`config.mk`:
```
export PLATFORM = ihp-sg13g2
export DESIGN_NAME = line_drawer
export DESIGN_NICKNAME = d
export VERILOG_FILES = /design/src/rtl/plotter_pkg.sv /design/src/rtl/line_step.sv /design/src/rtl/line_drawer.sv
export SDC_FILE = /design/constraint.sdc
export NUM_CORES = 1
export LEC_CHECK = 0
export BUFFER_PORTS_ARGS = -buffer_cell sg13g2_buf_2
export CAP_MARGIN = 20
export CORE_ASPECT_RATIO = 0.5
export CORE_MARGIN = 25
export CORE_UTILIZATION = 55
export CTS_CLUSTER_SIZE = 6
export DETAILED_ROUTE_END_ITERATION = 16
export PLACE_DENSITY = 0.78
export SYNTH_ARGS = -nofsm -noshare
export SYNTH_HDL_FRONTEND = slang
export SYNTH_SLANG_ARGS = --single-unit
export TNS_END_PERCENT = 10
```
`constraint.sdc`:
```
create_clock -name clk -period 2.35 [get_ports clk]
set_clock_uncertainty 0.05 [all_clocks]
set_input_delay 0.1175 -clock clk [delete_from_list [all_inputs] [get_ports clk]]
set_output_delay 0.1175 -clock clk [all_outputs]
set_load 0.03 [all_outputs]
```
`src/rtl/plotter_pkg.sv`:
```
// Shared definitions for the plotting pipeline.
//   coord_width : bits needed to address a screen dimension
//   err_width   : width of the signed Bresenham error terms (dx, dy, err, e2).
//                 Two bits over the widest coordinate leave room for the
//                 sign and for doubling err without overflow.
//   line_state_t: line_drawer FSM states
package plotter_pkg;

    function automatic int coord_width(input int pixels);
        return (pixels > 1) ? $clog2(pixels) : 1;
    endfunction

    function automatic int err_width(input int x_width, input int y_width);
        return ((x_width > y_width) ? x_width : y_width) + 2;
    endfunction

    typedef enum logic [1:0] {
        IDLE  = 2'd0,
        SETUP = 2'd1,
        DRAW  = 2'd2
    } line_state_t;

endpackage

```
`src/rtl/line_step.sv`:
```
// One combinational Bresenham step.
//   err, dx, dy      : signed error state (dx >= 0, dy <= 0)
//   sx_neg, sy_neg   : 1 = step towards smaller x / y
//   cur_x/y, end_x/y : current pixel and line end point
//   next_err/x/y     : state after stepping from the current pixel
//   done             : current pixel is the end point
module line_step
    import plotter_pkg::*;
#(
    parameter int X_WIDTH   = 10,
    parameter int Y_WIDTH   = 9,
    parameter int ERR_WIDTH = 12
)(
    input  logic signed [ERR_WIDTH-1:0] err,
    input  logic signed [ERR_WIDTH-1:0] dx,
    input  logic signed [ERR_WIDTH-1:0] dy,
    input  logic                        sx_neg,
    input  logic                        sy_neg,
    input  logic [X_WIDTH-1:0]          cur_x,
    input  logic [Y_WIDTH-1:0]          cur_y,
    input  logic [X_WIDTH-1:0]          end_x,
    input  logic [Y_WIDTH-1:0]          end_y,
    output logic signed [ERR_WIDTH-1:0] next_err,
    output logic [X_WIDTH-1:0]          next_x,
    output logic [Y_WIDTH-1:0]          next_y,
    output logic                        done
);

    logic signed [ERR_WIDTH-1:0] e2;
    logic                        step_x;
    logic                        step_y;

    always_comb begin
        e2       = err <<< 1;
        // Both tests use the error from before this step, so a diagonal
        // move applies dy and dx together.
        step_x   = (e2 >= dy);
        step_y   = (e2 <= dx);
        next_err = err;
        next_x   = cur_x;
        next_y   = cur_y;
        if (step_x) begin
            next_err = next_err + dy;
            next_x   = sx_neg ? cur_x - X_WIDTH'(1) : cur_x + X_WIDTH'(1);
        end
        if (step_y) begin
            next_err = next_err + dx;
            next_y   = sy_neg ? cur_y - Y_WIDTH'(1) : cur_y + Y_WIDTH'(1);
        end
        done = (cur_x == end_x) && (cur_y == end_y);
    end

endmodule

```
`src/rtl/line_drawer.sv`:
```
// Bresenham line rasteriser, all octants.
//   clk, rst            : clock, synchronous active-high reset
//   start, ready        : line request / idle handshake from the controller
//   x1, y1, x2, y2      : endpoints, latched when start is accepted
//   pixel_x, pixel_y    : current pixel, valid while pixel_write is high
//   pixel_write         : pixel offered to the framebuffer
//   pixel_ready         : framebuffer takes the pixel this cycle
// Timing: start accepted in cycle T, first pixel at T+2, one pixel per
// accepted handshake, ready again the cycle after the end point is taken.
module line_drawer
    import plotter_pkg::*;
#(
    parameter int  HOR_ACTIVE_PIXELS = 640,
    parameter int  VER_ACTIVE_PIXELS = 480,
    localparam int X_WIDTH = coord_width(HOR_ACTIVE_PIXELS),
    localparam int Y_WIDTH = coord_width(VER_ACTIVE_PIXELS)
)(
    input  logic               clk,
    input  logic               rst,
    input  logic               start,
    output logic               ready,
    input  logic [X_WIDTH-1:0] x1,
    input  logic [Y_WIDTH-1:0] y1,
    input  logic [X_WIDTH-1:0] x2,
    input  logic [Y_WIDTH-1:0] y2,
    output logic [X_WIDTH-1:0] pixel_x,
    output logic [Y_WIDTH-1:0] pixel_y,
    output logic               pixel_write,
    input  logic               pixel_ready
);

    localparam int ERR_WIDTH = err_width(X_WIDTH, Y_WIDTH);

    line_state_t                 state_reg, state_next;
    logic [X_WIDTH-1:0]          cur_x_reg, end_x_reg;
    logic [Y_WIDTH-1:0]          cur_y_reg, end_y_reg;
    logic signed [ERR_WIDTH-1:0] dx_reg, dy_reg, err_reg;
    logic                        sx_neg_reg, sy_neg_reg;

    // Setup-phase terms derived from the latched endpoints
    logic [X_WIDTH-1:0]          abs_dx;
    logic [Y_WIDTH-1:0]          abs_dy;
    logic signed [ERR_WIDTH-1:0] setup_dx, setup_dy;

    // Step results
    logic signed [ERR_WIDTH-1:0] step_err;
    logic [X_WIDTH-1:0]          step_x;
    logic [Y_WIDTH-1:0]          step_y;
    logic                        step_done;

    assign abs_dx   = (end_x_reg > cur_x_reg) ? end_x_reg - cur_x_reg : cur_x_reg - end_x_reg;
    assign abs_dy   = (end_y_reg > cur_y_reg) ? end_y_reg - cur_y_reg : cur_y_reg - end_y_reg;
    assign setup_dx = $signed(ERR_WIDTH'(abs_dx));
    assign setup_dy = -$signed(ERR_WIDTH'(abs_dy));

    line_step #(
        .X_WIDTH   (X_WIDTH),
        .Y_WIDTH   (Y_WIDTH),
        .ERR_WIDTH (ERR_WIDTH)
    ) u_step (
        .err      (err_reg),
        .dx       (dx_reg),
        .dy       (dy_reg),
        .sx_neg   (sx_neg_reg),
        .sy_neg   (sy_neg_reg),
        .cur_x    (cur_x_reg),
        .cur_y    (cur_y_reg),
        .end_x    (end_x_reg),
        .end_y    (end_y_reg),
        .next_err (step_err),
        .next_x   (step_x),
        .next_y   (step_y),
        .done     (step_done)
    );

    always_ff @(posedge clk) begin
        if (rst) begin
            state_reg <= IDLE;
        end else begin
            state_reg <= state_next;
        end
    end

    always_comb begin
        state_next  = state_reg;
        ready       = 1'b0;
        pixel_write = 1'b0;
        case (state_reg)
            IDLE: begin
                ready = 1'b1;
                if (start) begin
                    state_next = SETUP;
                end
            end
            SETUP: begin
                state_next = DRAW;
            end
            DRAW: begin
                pixel_write = 1'b1;
                if (pixel_ready && step_done) begin
                    state_next = IDLE;
                end
            end
            default: begin
                state_next = IDLE;
            end
        endcase
    end

    // Pixel outputs come straight from the position registers, which only
    // move on an accepted handshake, so they hold steady through stalls.
    assign pixel_x = cur_x_reg;
    assign pixel_y = cur_y_reg;

    always_ff @(posedge clk) begin
        if (rst) begin
            cur_x_reg  <= '0;
            cur_y_reg  <= '0;
            end_x_reg  <= '0;
            end_y_reg  <= '0;
            dx_reg     <= '0;
            dy_reg     <= '0;
            err_reg    <= '0;
            sx_neg_reg <= 1'b0;
            sy_neg_reg <= 1'b0;
        end else begin
            case (state_reg)
                IDLE: begin
                    if (start) begin
                        cur_x_reg <= x1;
                        cur_y_reg <= y1;
                        end_x_reg <= x2;
                        end_y_reg <= y2;
                    end
                end
                SETUP: begin
                    dx_reg     <= setup_dx;
                    dy_reg     <= setup_dy;
                    err_reg    <= setup_dx + setup_dy;
                    sx_neg_reg <= !(cur_x_reg < end_x_reg);
                    sy_neg_reg <= !(cur_y_reg < end_y_reg);
                end
                DRAW: begin
                    if (pixel_ready && !step_done) begin
                        cur_x_reg <= step_x;
                        cur_y_reg <= step_y;
                        err_reg   <= step_err;
                    end
                end
                default: ;
            endcase
        end
    end

endmodule
```
* Word-level counts from Yosys, hierarchy flattened
Cells that the tools add are included.
** Storage, ports and cells
- Input bits :: 42
- Word-level logic and storage cells :: 72
- Bits in registers :: 76
** Cells by class
- Add/subtract/negate cells :: 12
- Equality and inequality tests :: 9
- Reductions and logical operators :: 14
- Mux-type cells :: 21
- $lt $le $gt $ge :: 6
** Operators by type and width (number)
- $mux W10 :: 5
- $mux W9 :: 5
- $mux W12 :: 3
- $pmux W12 S2 :: 1
- $pmux W10 S2 :: 1
- $sub A10 B10 Y10 :: 2
- $pmux W9 S2 :: 1
- $sub A9 B9 Y9 :: 2
- $add A11 B12 Y12 :: 1
- $add A12 B11 Y12 :: 1
- $add A12 B12 Y12 :: 1
- $ge A12 B12 Y1 :: 1
- $le A12 B11 Y1 :: 1
- $neg A9 Y12 :: 1
- $add A10 B1 Y10 const B :: 1
- $eq A10 B10 Y1 :: 1
- $gt A10 B10 Y1 :: 1
- $lt A10 B10 Y1 :: 1
- $sub A10 B1 Y10 const B :: 1
- $add A9 B1 Y9 const B :: 1
- $eq A9 B9 Y1 :: 1
- $gt A9 B9 Y1 :: 1
- $lt A9 B9 Y1 :: 1
- $sub A9 B1 Y9 const B :: 1
- other kinds (13) :: 26

* Longest topological paths before layout
Gate-level depths: netlist of run 1.
- Word-level depth :: 6
- Mapped depth :: 19

* By module
From an unflattened synthesis of run 1, not the netlist that was laid out.
** Second synthesis, totals
- Cells, all modules :: 1332
- Area total of the unflattened synthesis :: 16029.9 µm²
** By module, submodules not included
- line_drawer :: instances 1, sequential area each 3625.2 µm², area each 10539.8 µm², cells each 809
- line_step :: instances 1, sequential area each 0.0 µm², area each 5490.1 µm², cells each 523

* Least setup slack after synthesis of run 1
No wires, ideal clock.
- Path type :: reg-to-reg
- Start point :: reg cur_y_reg[0], in the netlist pixel_y[0]
- End point :: reg err_reg[8]
- Buffers on the path :: 3
- Required time :: 2.162 ns
- Data arrival time :: 2.493 ns
- Slack :: -0.331 ns
- Cell stages (with the launch flop) :: 18
- Period minus slack after synthesis :: 2.681 ns
- Cells stage by stage :: dfrbpq_1 -> buf_4 -> xnor2_1 -> and4_1 -> buf_2 -> a221oi_1 -> nor2_2 -> buf_8 -> o21ai_1 -> a21oi_2 -> a221oi_1 -> xnor2_1 -> nand2_1 -> nand4_1 -> nor2b_2 -> a21o_1 -> xnor2_1 -> a221oi_1
** On the way
- Cells in the longest elaborated chain, start to end :: 6
** Ends and longest elaborated chain
- start: declaration :: line line_drawer.sv:36 : logic [Y_WIDTH-1:0] cur_y_reg, end_y_reg;
- start signal: assignment :: line line_drawer.sv:131 : cur_y_reg <= y1;
- start signal: assignment :: line line_drawer.sv:146 : cur_y_reg <= step_y;
- branches (longest 6 deep; another with $neg A9 Y12)
- end signal: assignment :: line line_drawer.sv:139 : err_reg <= setup_dx + setup_dy;
- end signal: assignment :: line line_drawer.sv:147 : err_reg <= step_err;
- end: declaration :: line line_drawer.sv:37 : logic signed [ERR_WIDTH-1:0] dx_reg, dy_reg, err_reg;
Several ways; the timed one is not identified.
A chain may end at the register's enable or synchronous reset.

* Worst setup path in the final report of run 1
- Start point :: reg end_y_reg[1]
- End point :: reg err_reg[9]
** On the way
- Cells in the longest elaborated chain, start to end :: 6
** Ends and longest elaborated chain
- start: declaration :: line line_drawer.sv:36
- start signal: assignment :: line line_drawer.sv:133 : end_y_reg <= y2;
- branches (longest 6 deep; another with $neg A9 Y12)
Several ways; the timed one is not identified.

==> results of run 1 <==
[layer usage]
metal,track usage [%],vias to the layer above
Metal5,0,-
Metal4,0.996,28
Metal3,16.2,653
Metal2,29.1,4485
Metal1,-,4909
[worst max-delay path, cell delays in order, from the launching register on]
cell	delay, ps
dfrbpq_2	200
nand2b_1	100
a21oi_2	90
a221oi_1	280
a221oi_1	170
buf_4	140
or4_1	190
a21o_1	120
a221oi_1	210
buf_1	130
xnor2_1	170
nand2_1	150
buf_1	100
nor3_1	130
a221oi_1	80
o21ai_1	100
xnor2_1	100
o21ai_1	100
[area by class of cell]
type                    instances  area share [%]
multi-input cells             930            50.4
clock buffers                  22            4.27
clock inverters                 7           0.207
tie cells                      73            2.88
inverters                      56            1.66
repair buffers                470            20.9
flip-flops and latches         73            19.6
[cell families after synthesis]
logic type / after synthesis / share of synthesized area, %
buffers and inverters: 163 / 8.37
other: 1 / 0.0521
xor gates and xnor gates: 83 / 8.65
DFF: 73 / 25.7
and+or+nand+nor: 526 / 32.7
muxes: 10 / 1.30
AOI/OAI and AO/OA: 311 / 23.2
[cell usage in the layout, fill, tap and decap left out, types with 53 or more instances in the layout]
| cell type | Yosys | final |
|---|---|---|
| o21ai_1 | 97 | 97 |
| nor2_1 | 150 | 149 |
| tiehi | 1 | 73 |
| buf_2 | 20 | 89 |
| dfrbpq_1 | 73 | 57 |
| xnor2_1 | 53 | 53 |
| a21oi_1 | 102 | 98 |
| buf_1 | 83 | 358 |
| inv_1 | 56 | 63 |
| nand2_1 | 123 | 121 |
[repair_timing]
item / CTS / global route
setup buffers: 27 / 3
endpoints found under the hold margin: 24 / 1
pin swaps: 38 / 20
hold buffers: 21 / 1
gates resized for setup: 29 / 13
setup endpoints to repair: 10 / 30
[per-stage QoR]
stage / std cells / utilization (%) / cell area, µm² / power, mW / setup slack, ps
final: 1631 / 74.9 / 18400 / 6.82 / -400
after global routing: 1631 / 74.9 / 18400 / 7.19 / -627
after floorplan: 1239 / - / 14600 / 3.96 / -234
after global placement: 1550 / 68.5 / 16800 / 4.88 / -235
after detailed placement: 1550 / 68.5 / 16800 / 5.03 / -447
after CTS: 1627 / 74.5 / 18300 / 6.71 / -277
[power breakdown]
group	total [mW]	internal [mW]	switching [mW]
clock	1.54	1.05	0.487
combinational	3.35	1.44	1.90
sequential	1.94	1.86	0.0749
[worst min path at each step]
stage	startpoint	end	slack [ps]	cells past startpoint
detailed placement	x2[8]	end_x_reg[8]	240	3
global route	pixel_ready	state_reg[1]	30	4
CTS	x2[0]	end_x_reg[0]	8	3
global placement	y2[4]	end_y_reg[4]	240	3
floorplan	x2[0]	end_x_reg[0]	170	2
finish	pixel_ready	state_reg[1]	40	4
==> metrics, run 1 <==
Worst Setup EP=err_reg[9]; Syn. warnings=1; DRC=0; Die Y=163 µm; Max-Cap Viols=0; Area Growth Syn to Fin=32.1%; ratio of cells with drive above 1 in the final layout=9.81%; worst vdd ir=11.9 mV; gr ovfl total=0; filler instances=1,130; Core Area=24,600 µm²; Worst Hold Class=input port to flop; Pwr per Cell Area=371 nW/µm²; vias in the first global route=~9,400; Synth area leader=dfrbpq_1; max reg flops=11; relative slew slack=82.6%; FP Rows=29; status=finished with violations; Layout Nets=1,663; area of the multi-input gates=9280 µm²; H-tree depth=4; max-fanout violation count=1; GR Util All Layers=11.2%; root buffer cell=buf_8; Synth Flop Type=dfrbpq_1; top layer in use=Metal5; Worst-Margin Slew=437 ps; # setup viols final=10; vias=10,075; Setup CP Type=flop to flop; post-synthesis sequential area ratio=25.7%; Ports=63; initial antenna violation count=0; top post-synthesis cells by area=dfrbpq_1 (26%), nor2_1 (7.8%), a21oi_1 (6.6%); fin crit share=117%; die width=approximately 280 µm; Well Taps=0; Final Hold Vio Count=0; TritonCTS buffer count=17; worst endpoint required time=2470 ps; Min Clock Period, post-route=2750 ps; DP HPWL=30.1 mm; DR iter-0 viols=between 1,000 and 1,500; via/cell ratio=between 6 and 7; ant diodes=0; drt first pass iters=5; worst skew pair latency=approximately 300 ps; post-synthesis cell type count=35; R2R cell count=17; CTS sink count=73; post-synthesis register bit count=73; Arr. time, crit path=between 2000 and 3000 ps; RSZ-0062 raised after global routing=yes; Max Clock Freq=0.364 GHz; Mapped Area=between 10,000 and 15,000 µm²; PnR worst setup slack=-400 ps; TritonCTS clock tree=built; wire per inst=23.4 µm; largest net degree at the start of global routing=17; clock tree buffer depth=2; Yosys top cell area share=25.7%; Metal4 wire len=about 3.8 mm; r2r startpoint=end_y_reg[1]; end of the worst register-to-register path=err_reg[9]; Max FO, Critical Path=8; first-pass GRT wire length=~60 mm; Slew Viols, Final=0; wire length on Metal2=~19 mm; Port Buffers=62; most common cell in the netlist=nor2_1; Total Wirelength=38.2 mm; Routed Antenna Nets=0; full die area=approximately 45,000 µm²; Leak=508 nW; cell count after synthesis=1,167; Initial Util=between 50% and 60%; WHS=42.2 ps; Crit. End Element=flop; Reg2Reg Setup Slack=-400 ps; failing checks=fanout limit, setup timing; Crit. Startpoint=end_y_reg[1]; CTS clk-pin slew, worst paths=30 ps; syn avg cell area=11.9 µm²; Placer Congestion=approximately 0.55; Commonest cells post-synth=nor2_1 (150), nand2_1 (123), a21oi_1 (102), o21ai_1 (97), buf_1 (83); Metal3 wire len=15.5 mm; Startpoint Class=flop; Seq. cell area=3610 µm²; Setup TNS Final=-2590 ps
Power figures use the tool's default switching activity.
==> run 2, diff against run 1 <==
--- a/config.mk
+++ b/config.mk
@@ -13,6 +13,7 @@
 export CTS_CLUSTER_SIZE = 6
 export DETAILED_ROUTE_END_ITERATION = 16
 export PLACE_DENSITY = 0.78
+export SKIP_CTS_REPAIR_TIMING = 1
 export SYNTH_ARGS = -nofsm -noshare
 export SYNTH_HDL_FRONTEND = slang
 export SYNTH_SLANG_ARGS = --single-unit
==> run 2 against run 1 <==
- the flow still finishes with violations (fanout limit, setup timing)
- sequential share of layout area down 0.072 points
- hold slack better by 2.6 ps
- critical path depth up 2
- worst setup slack better by 6.0 ps
- first-iteration DRC count down 10%
- critical endpoint is now err_reg[7]
==> metrics, run 2 (same netlist as run 1, synthesis figures left out) <==
status=finished with violations; failing checks=fanout limit, setup timing; Psw=2.48 mW (+0.42%); WHS=44.8 ps (+2.56 ps); relative slew slack=82.0% (-0.61 points); Area Growth Syn to Fin=32.4%; Die Y=163 µm (unchanged); root buffer cell=buf_8; CP max stage cell=a221oi_1; CP most frequent cell=a221oi_1; # setup viols final=9 (-1); Layout Nets=1,661 (-0.12%); Reg2Reg Setup Slack=-390 ps (about the same); Setup CP Type=flop to flop; worst slack, placed=-447 ps (unchanged); R2R cell count=19 (+2); FP Rows=29 (unchanged); wire per inst=23.3 µm (-0.61%); drt first pass iters=5 (unchanged); Slew Viols, Final=0 (unchanged); Largest stage delay, worst path=250 ps (-30 ps); clock tree buffer depth=2 (unchanged); CP Cell Sequence=nand2b_1, nand4_1, a221oi_1, buf_1, buf_1, o21ai_1, buf_1, nor3_1, a221oi_1, buf_2, a221oi_1, nor4_1, a221oi_1, buf_2, xnor2_1, nor2_1, xor2_1, a21oi_1, a221oi_1; total power=6.86 mW (+0.59%); Worst-Margin Slew=452 ps (+15.3 ps); DRC=0 (unchanged); switch share=36.1% (-0.058 points); WHS Endpoint=state_reg[1]; RSZ-0062 raised after global routing=yes; CTS clk-pin slew, worst paths=30 ps (about the same); gr ovfl total=0 (unchanged); Max-Cap Viols=0 (unchanged); Startpoint Class=flop; worst endpoint required time=2450 ps (-20 ps); Max FO, Critical Path=4 (-4); ratio of cells with drive above 1 in the final layout=11.0% (+1.2 points); DR iter-0 viols=952 (-10%); max reg flops=11 (unchanged); Core Area=24,600 µm² (unchanged); WHS Path Cells=4 (unchanged); Pwr per Cell Area=372 nW/µm² (+0.37%); initial antenna violation count=0 (unchanged); Max Clock Freq=0.364 GHz (+0.22%); r2r startpoint=dy_reg[0]; Worst Hold Class=input port to flop; placed cell count=1,550 (unchanged); most common cell after layout, fill and taps aside=buf_1; Arr. time, crit path=2850 ps (-20 ps); Combinational Power Share=49.3% (+0.3 points); PnR worst setup slack=-394 ps (+5.98 ps); GR Util All Layers=10.7% (-0.47 points); vias=9,998 (-0.76%); via/cell ratio=6.14 (-0.64%); ant diodes=0 (unchanged); max-fanout violation count=1 (unchanged); Well Taps=0 (unchanged); vias in the first global route=9,131 (-2.8%); CTS sink count=73 (unchanged); clock share of power=22.4% (about the same); largest net degree at the start of global routing=17 (unchanged); internal power=4.39 mW (+0.68%); Util after Layout=75.0% (+0.16 points); Initial Util=56.7% (unchanged); Seq pwr share=28.3% (about the same); Routed Antenna Nets=0 (unchanged); TritonCTS clock tree=built; Setup TNS Final=-2590 ps (+5.68 ps); Placed Instance Area=16,800 µm² (unchanged); TritonCTS buffer count=17 (unchanged); DP HPWL=30.1 mm (unchanged); Placer Congestion=0.551 (unchanged); Port Buffers=62 (unchanged); fin crit share=117% (-0.25 points); most frequent cells in the layout=buf_1 (343), nor2_1 (148), nand2_1 (121); Total Wirelength=38.0 mm (-0.73%); Leak=507 nW (-0.20%); Crit. End Element=flop; full die area=44,700 µm² (unchanged); die width=275 µm (unchanged); worst vdd ir=12.4 mV (+3.8%); Min Clock Period, post-route=2740 ps (-5.98 ps); fin area=18,400 µm² (+0.22%); worst skew pair latency=300 ps (about the same); first-pass GRT wire length=57.9 mm (-4.1%); Ports=63 (unchanged); filler-free cell count of the finished design=1,629 (-0.12%); critical hold path startpoint=pixel_ready; Final Hold Vio Count=0 (unchanged); H-tree depth=4 (unchanged); end of the worst register-to-register path=err_reg[7]
==> run 2: cell types whose count changed in the layout (fill, tap and decap cells not counted), moves of 3 or more <==
cell / previous run / this run
buf_2: 89 / 101
dfrbpq_1: 57 / 60
buf_1: 358 / 343
nor3_1: 45 / 42
dfrbpq_2: 16 / 13
nor3_2: 2 / 5
==> run 2: cell type report <==
class | count | area, µm²
Inverter | 56 | 305
Tie cell | 73 | 530
Fill cell | 1126 | 6140
Sequential cell | 73 | 3600
Multi-Input combinational cell | 930 | 9320
Clock inverter | 7 | 38.1
Timing Repair Buffer | 468 | 3860
Clock buffer | 22 | 786
==> run 2: power groups by stage <==
stage / logic (mW) / registers (mW) / clock network (mW)
after detailed placement: 3.08 / 1.94 / 0
after CTS: 3.11 / 1.93 / 1.55
final: 3.39 / 1.94 / 1.54
after floorplan: 2.02 / 1.93 / 0
after global placement: 2.94 / 1.94 / 0
after global routing: 3.67 / 1.95 / 1.60
==> run 2: critical path: cells and delay by family, from the launching register on <==
family                 cells  cell delay (ps)
AND/OR/NAND/NOR            5              530
flip-flops                 1              200
buffers and inverters      5              550
AO/OA/AOI/OAI              7             1030
XOR/XNOR                   2              230
==> run 2: worst max-delay path by stage <==
stage                       from          end  cells past startpoint
floorplan             pixel_y[0]  err_reg[10]                     18
global placement    end_y_reg[3]   err_reg[8]                     16
detailed placement  end_y_reg[3]   err_reg[9]                     17
CTS                 end_y_reg[3]   err_reg[9]                     17
global route           dy_reg[0]   err_reg[5]                     19
finish                 dy_reg[0]   err_reg[7]                     19
==> run 2: routing by layer <==
layer | track usage (%) | routed length, µm | vias up
Metal1 | - | - | 4904
Metal2 | 27.5 | 18900 | 4475
Metal3 | 16.0 | 15600 | 613
Metal4 | 0.674 | 3470 | 6
Metal5 | 0 | 27 | -
==> run 3, diff against run 2 <==
--- a/config.mk
+++ b/config.mk
@@ -7,10 +7,10 @@
 export LEC_CHECK = 0
 export BUFFER_PORTS_ARGS = -buffer_cell sg13g2_buf_2
 export CAP_MARGIN = 20
-export CORE_ASPECT_RATIO = 0.5
+export CORE_ASPECT_RATIO = 0.75
 export CORE_MARGIN = 25
 export CORE_UTILIZATION = 55
-export CTS_CLUSTER_SIZE = 6
+export CTS_CLUSTER_SIZE = 8
 export DETAILED_ROUTE_END_ITERATION = 16
 export PLACE_DENSITY = 0.78
 export SKIP_CTS_REPAIR_TIMING = 1
==> run 3 against run 2 <==
- the run still ends with fanout limit, setup timing unresolved
- clock-buffer cell count grew 2
- via count shrank 3.3%
- sequential cell count is the same
- global-route usage grew 0.14 points
- first-iteration DRC count shrank 26%
- non-clock buffer count shrank 8
- design area shrank 0.57%
- maximum frequency shrank 0.12%
- largest cell class unchanged
- largest power group unchanged
- highest routed layer is now Metal4
==> metrics, run 3 (same netlist as run 1, synthesis figures left out) <==
status=finished with violations; failing checks=fanout limit, setup timing; Worst Hold Class=input port to flop; wire per inst=23.0 µm (-1.1%); Ports=63 (unchanged); relative slew slack=84.6% (+2.7 points); fin crit share=117% (+0.14 points); root buffer cell=buf_8; internal power=4.35 mW (-0.90%); Max FO, Critical Path=3 (-1); switch share=35.7% (-0.36 points); placed cell count=1,550 (unchanged); # setup viols final=11 (+2); via/cell ratio=5.96 (-3.0%); drt first pass iters=5 (unchanged); CP most frequent cell=a221oi_1; filler-free cell count of the finished design=1,623 (-0.37%); die width=234 µm (-15%); Pwr per Cell Area=369 nW/µm² (-0.88%); Core Area=24,900 µm² (+1.3%); Worst-Margin Slew=385 ps (-67.2 ps); CP Cell Sequence=nand3_1, a221oi_1, buf_2, nor3_1, o21ai_1, nand4_1, a221oi_1, a221oi_1, nor4_1, a221oi_1, o21ai_1, nand2_1, xnor2_1, nor2_2, mux2_1, a221oi_1; ant diodes=0 (unchanged); ratio of cells with drive above 1 in the final layout=9.86% (-1.1 points); Setup CP Type=flop to flop; max-fanout violation count=1 (unchanged); initial antenna violation count=0 (unchanged); TritonCTS buffer count=17 (unchanged); worst endpoint required time=2450 ps (about the same); Arr. time, crit path=2850 ps (about the same); PnR worst setup slack=-397 ps (-3.25 ps); Placer Congestion=0.499 (-9.6%); DP HPWL=29.2 mm (-2.9%); CTS clk-pin slew, worst paths=30 ps (about the same); FP Rows=36 (+24%); Well Taps=0 (unchanged); Layout Nets=1,653 (-0.48%); Slew Viols, Final=0 (unchanged); CTS sink count=73 (unchanged); Max Clock Freq=0.364 GHz (-0.12%); max reg flops=11 (unchanged); RSZ-0062 raised after global routing=yes; vias in the first global route=9,137 (+0.066%); most frequent cells in the layout=buf_1 (346), nor2_1 (146), nand2_1 (120); largest net degree at the start of global routing=17 (unchanged); filler instances=1,191 (+5.8%); Initial Util=55.9% (-0.71 points); Die Y=188 µm (+16%); Total Wirelength=37.4 mm (-1.5%); most common cell after layout, fill and taps aside=buf_1; Routed Antenna Nets=0 (unchanged); Port Buffers=62 (unchanged); clock tree buffer depth=2 (unchanged); Area Growth Syn to Fin=31.7%; H-tree depth=4 (unchanged); gr ovfl total=0 (unchanged); Min Clock Period, post-route=2750 ps (+3.25 ps); Leak=522 nW (+2.9%); Largest stage delay, worst path=250 ps (about the same); Final Hold Vio Count=0 (unchanged); clock share of power=22.7% (+0.3 points); worst vdd ir=14.7 mV (+19%); vias=9,666 (-3.3%); DR iter-0 viols=701 (-26%); Psw=2.42 mW (-2.4%); Crit. End Element=flop; worst skew pair latency=300 ps (about the same); TritonCTS clock tree=built; Seq pwr share=28.6% (+0.3 points); full die area=43,900 µm² (-1.8%); Max-Cap Viols=0 (unchanged); Startpoint Class=flop; DRC=0 (unchanged); GR Util All Layers=10.8% (+0.14 points); first-pass GRT wire length=57.4 mm (-0.83%); CP max stage cell=a221oi_1; WHS=7.52 ps (-37.3 ps); Combinational Power Share=48.7% (-0.6 points)
-- run 3: cell types whose count changed in the layout (fill, tap and decap cells not counted), moves of 3 or more --
cell / delta
buf_1: +3
buf_2: -7
nor2b_1: +3
nor2b_2: -3
-- run 3: final cells by class --
class                           count  area [µm²]  area share [%]
Tie cell                           73         530            2.89
Clock inverter                      7        38.1           0.208
Timing Repair Buffer              460        3770            20.6
Clock buffer                       24         800            4.37
Inverter                           56         307            1.67
Sequential cell                    73        3600            19.6
Multi-Input combinational cell    930        9290            50.7
-- run 3: metrics by stage --
| stage | util [%] | cell area, µm² | setup TNS [ps] | setup slack, ps | power (mW) |
|---|---|---|---|---|---|
| 3_3_place_gp | 67.7 | 16900 | -1160 | -240 | 4.90 |
| 6_report | 73.7 | 18300 | -2230 | -397 | 6.76 |
| 3_5_place_dp | 67.7 | 16900 | -1770 | -304 | 4.98 |
| 4_1_cts | 71.1 | 17700 | -2200 | -376 | 6.57 |
| 5_1_grt | 73.7 | 18300 | -3980 | -515 | 7.12 |
| 2_1_floorplan | - | 14600 | -1190 | -234 | 3.96 |
-- run 3: worst paths after layout --
path	startpoint	end	slack (ps)	cells past startpoint
max	dy_reg[11]	err_reg[8]	-400	16
min	x1[0]	pixel_x[0]	8	3
max reg2reg	dy_reg[11]	err_reg[8]	-400	16
min reg2reg	end_y_reg[8]	end_y_reg[8]	280	2
-- run 3: worst max-delay path, delay by kind of cell, from the launching register on --
family / cells / cell delay, ps
buffers and inverters: 1 / 140
DFF: 1 / 190
xor gates and xnor gates: 1 / 120
and+or+nand+nor: 6 / 770
muxes: 1 / 170
AOI/OAI and AO/OA: 7 / 1140
-- run 3: metal layers --
metal	share of wire (%)	routed length (µm)	up-vias	track usage, %
Metal5	0	0	-	0
Metal2	49	18300	4318	26.5
Metal1	-	-	4894	-
Metal4	6.5	2420	0	0.147
Metal3	45	16700	454	17.6
-- run 3: power groups by stage --
| stage | Clock [mW] | Combinational [mW] | Sequential [mW] |
|---|---|---|---|
| after global placement | 0 | 2.96 | 1.94 |
| after floorplan | 0 | 2.02 | 1.93 |
| after global routing | 1.60 | 3.57 | 1.95 |
| final | 1.53 | 3.29 | 1.94 |
| after detailed placement | 0 | 3.04 | 1.95 |
| after CTS | 1.55 | 3.08 | 1.93 |
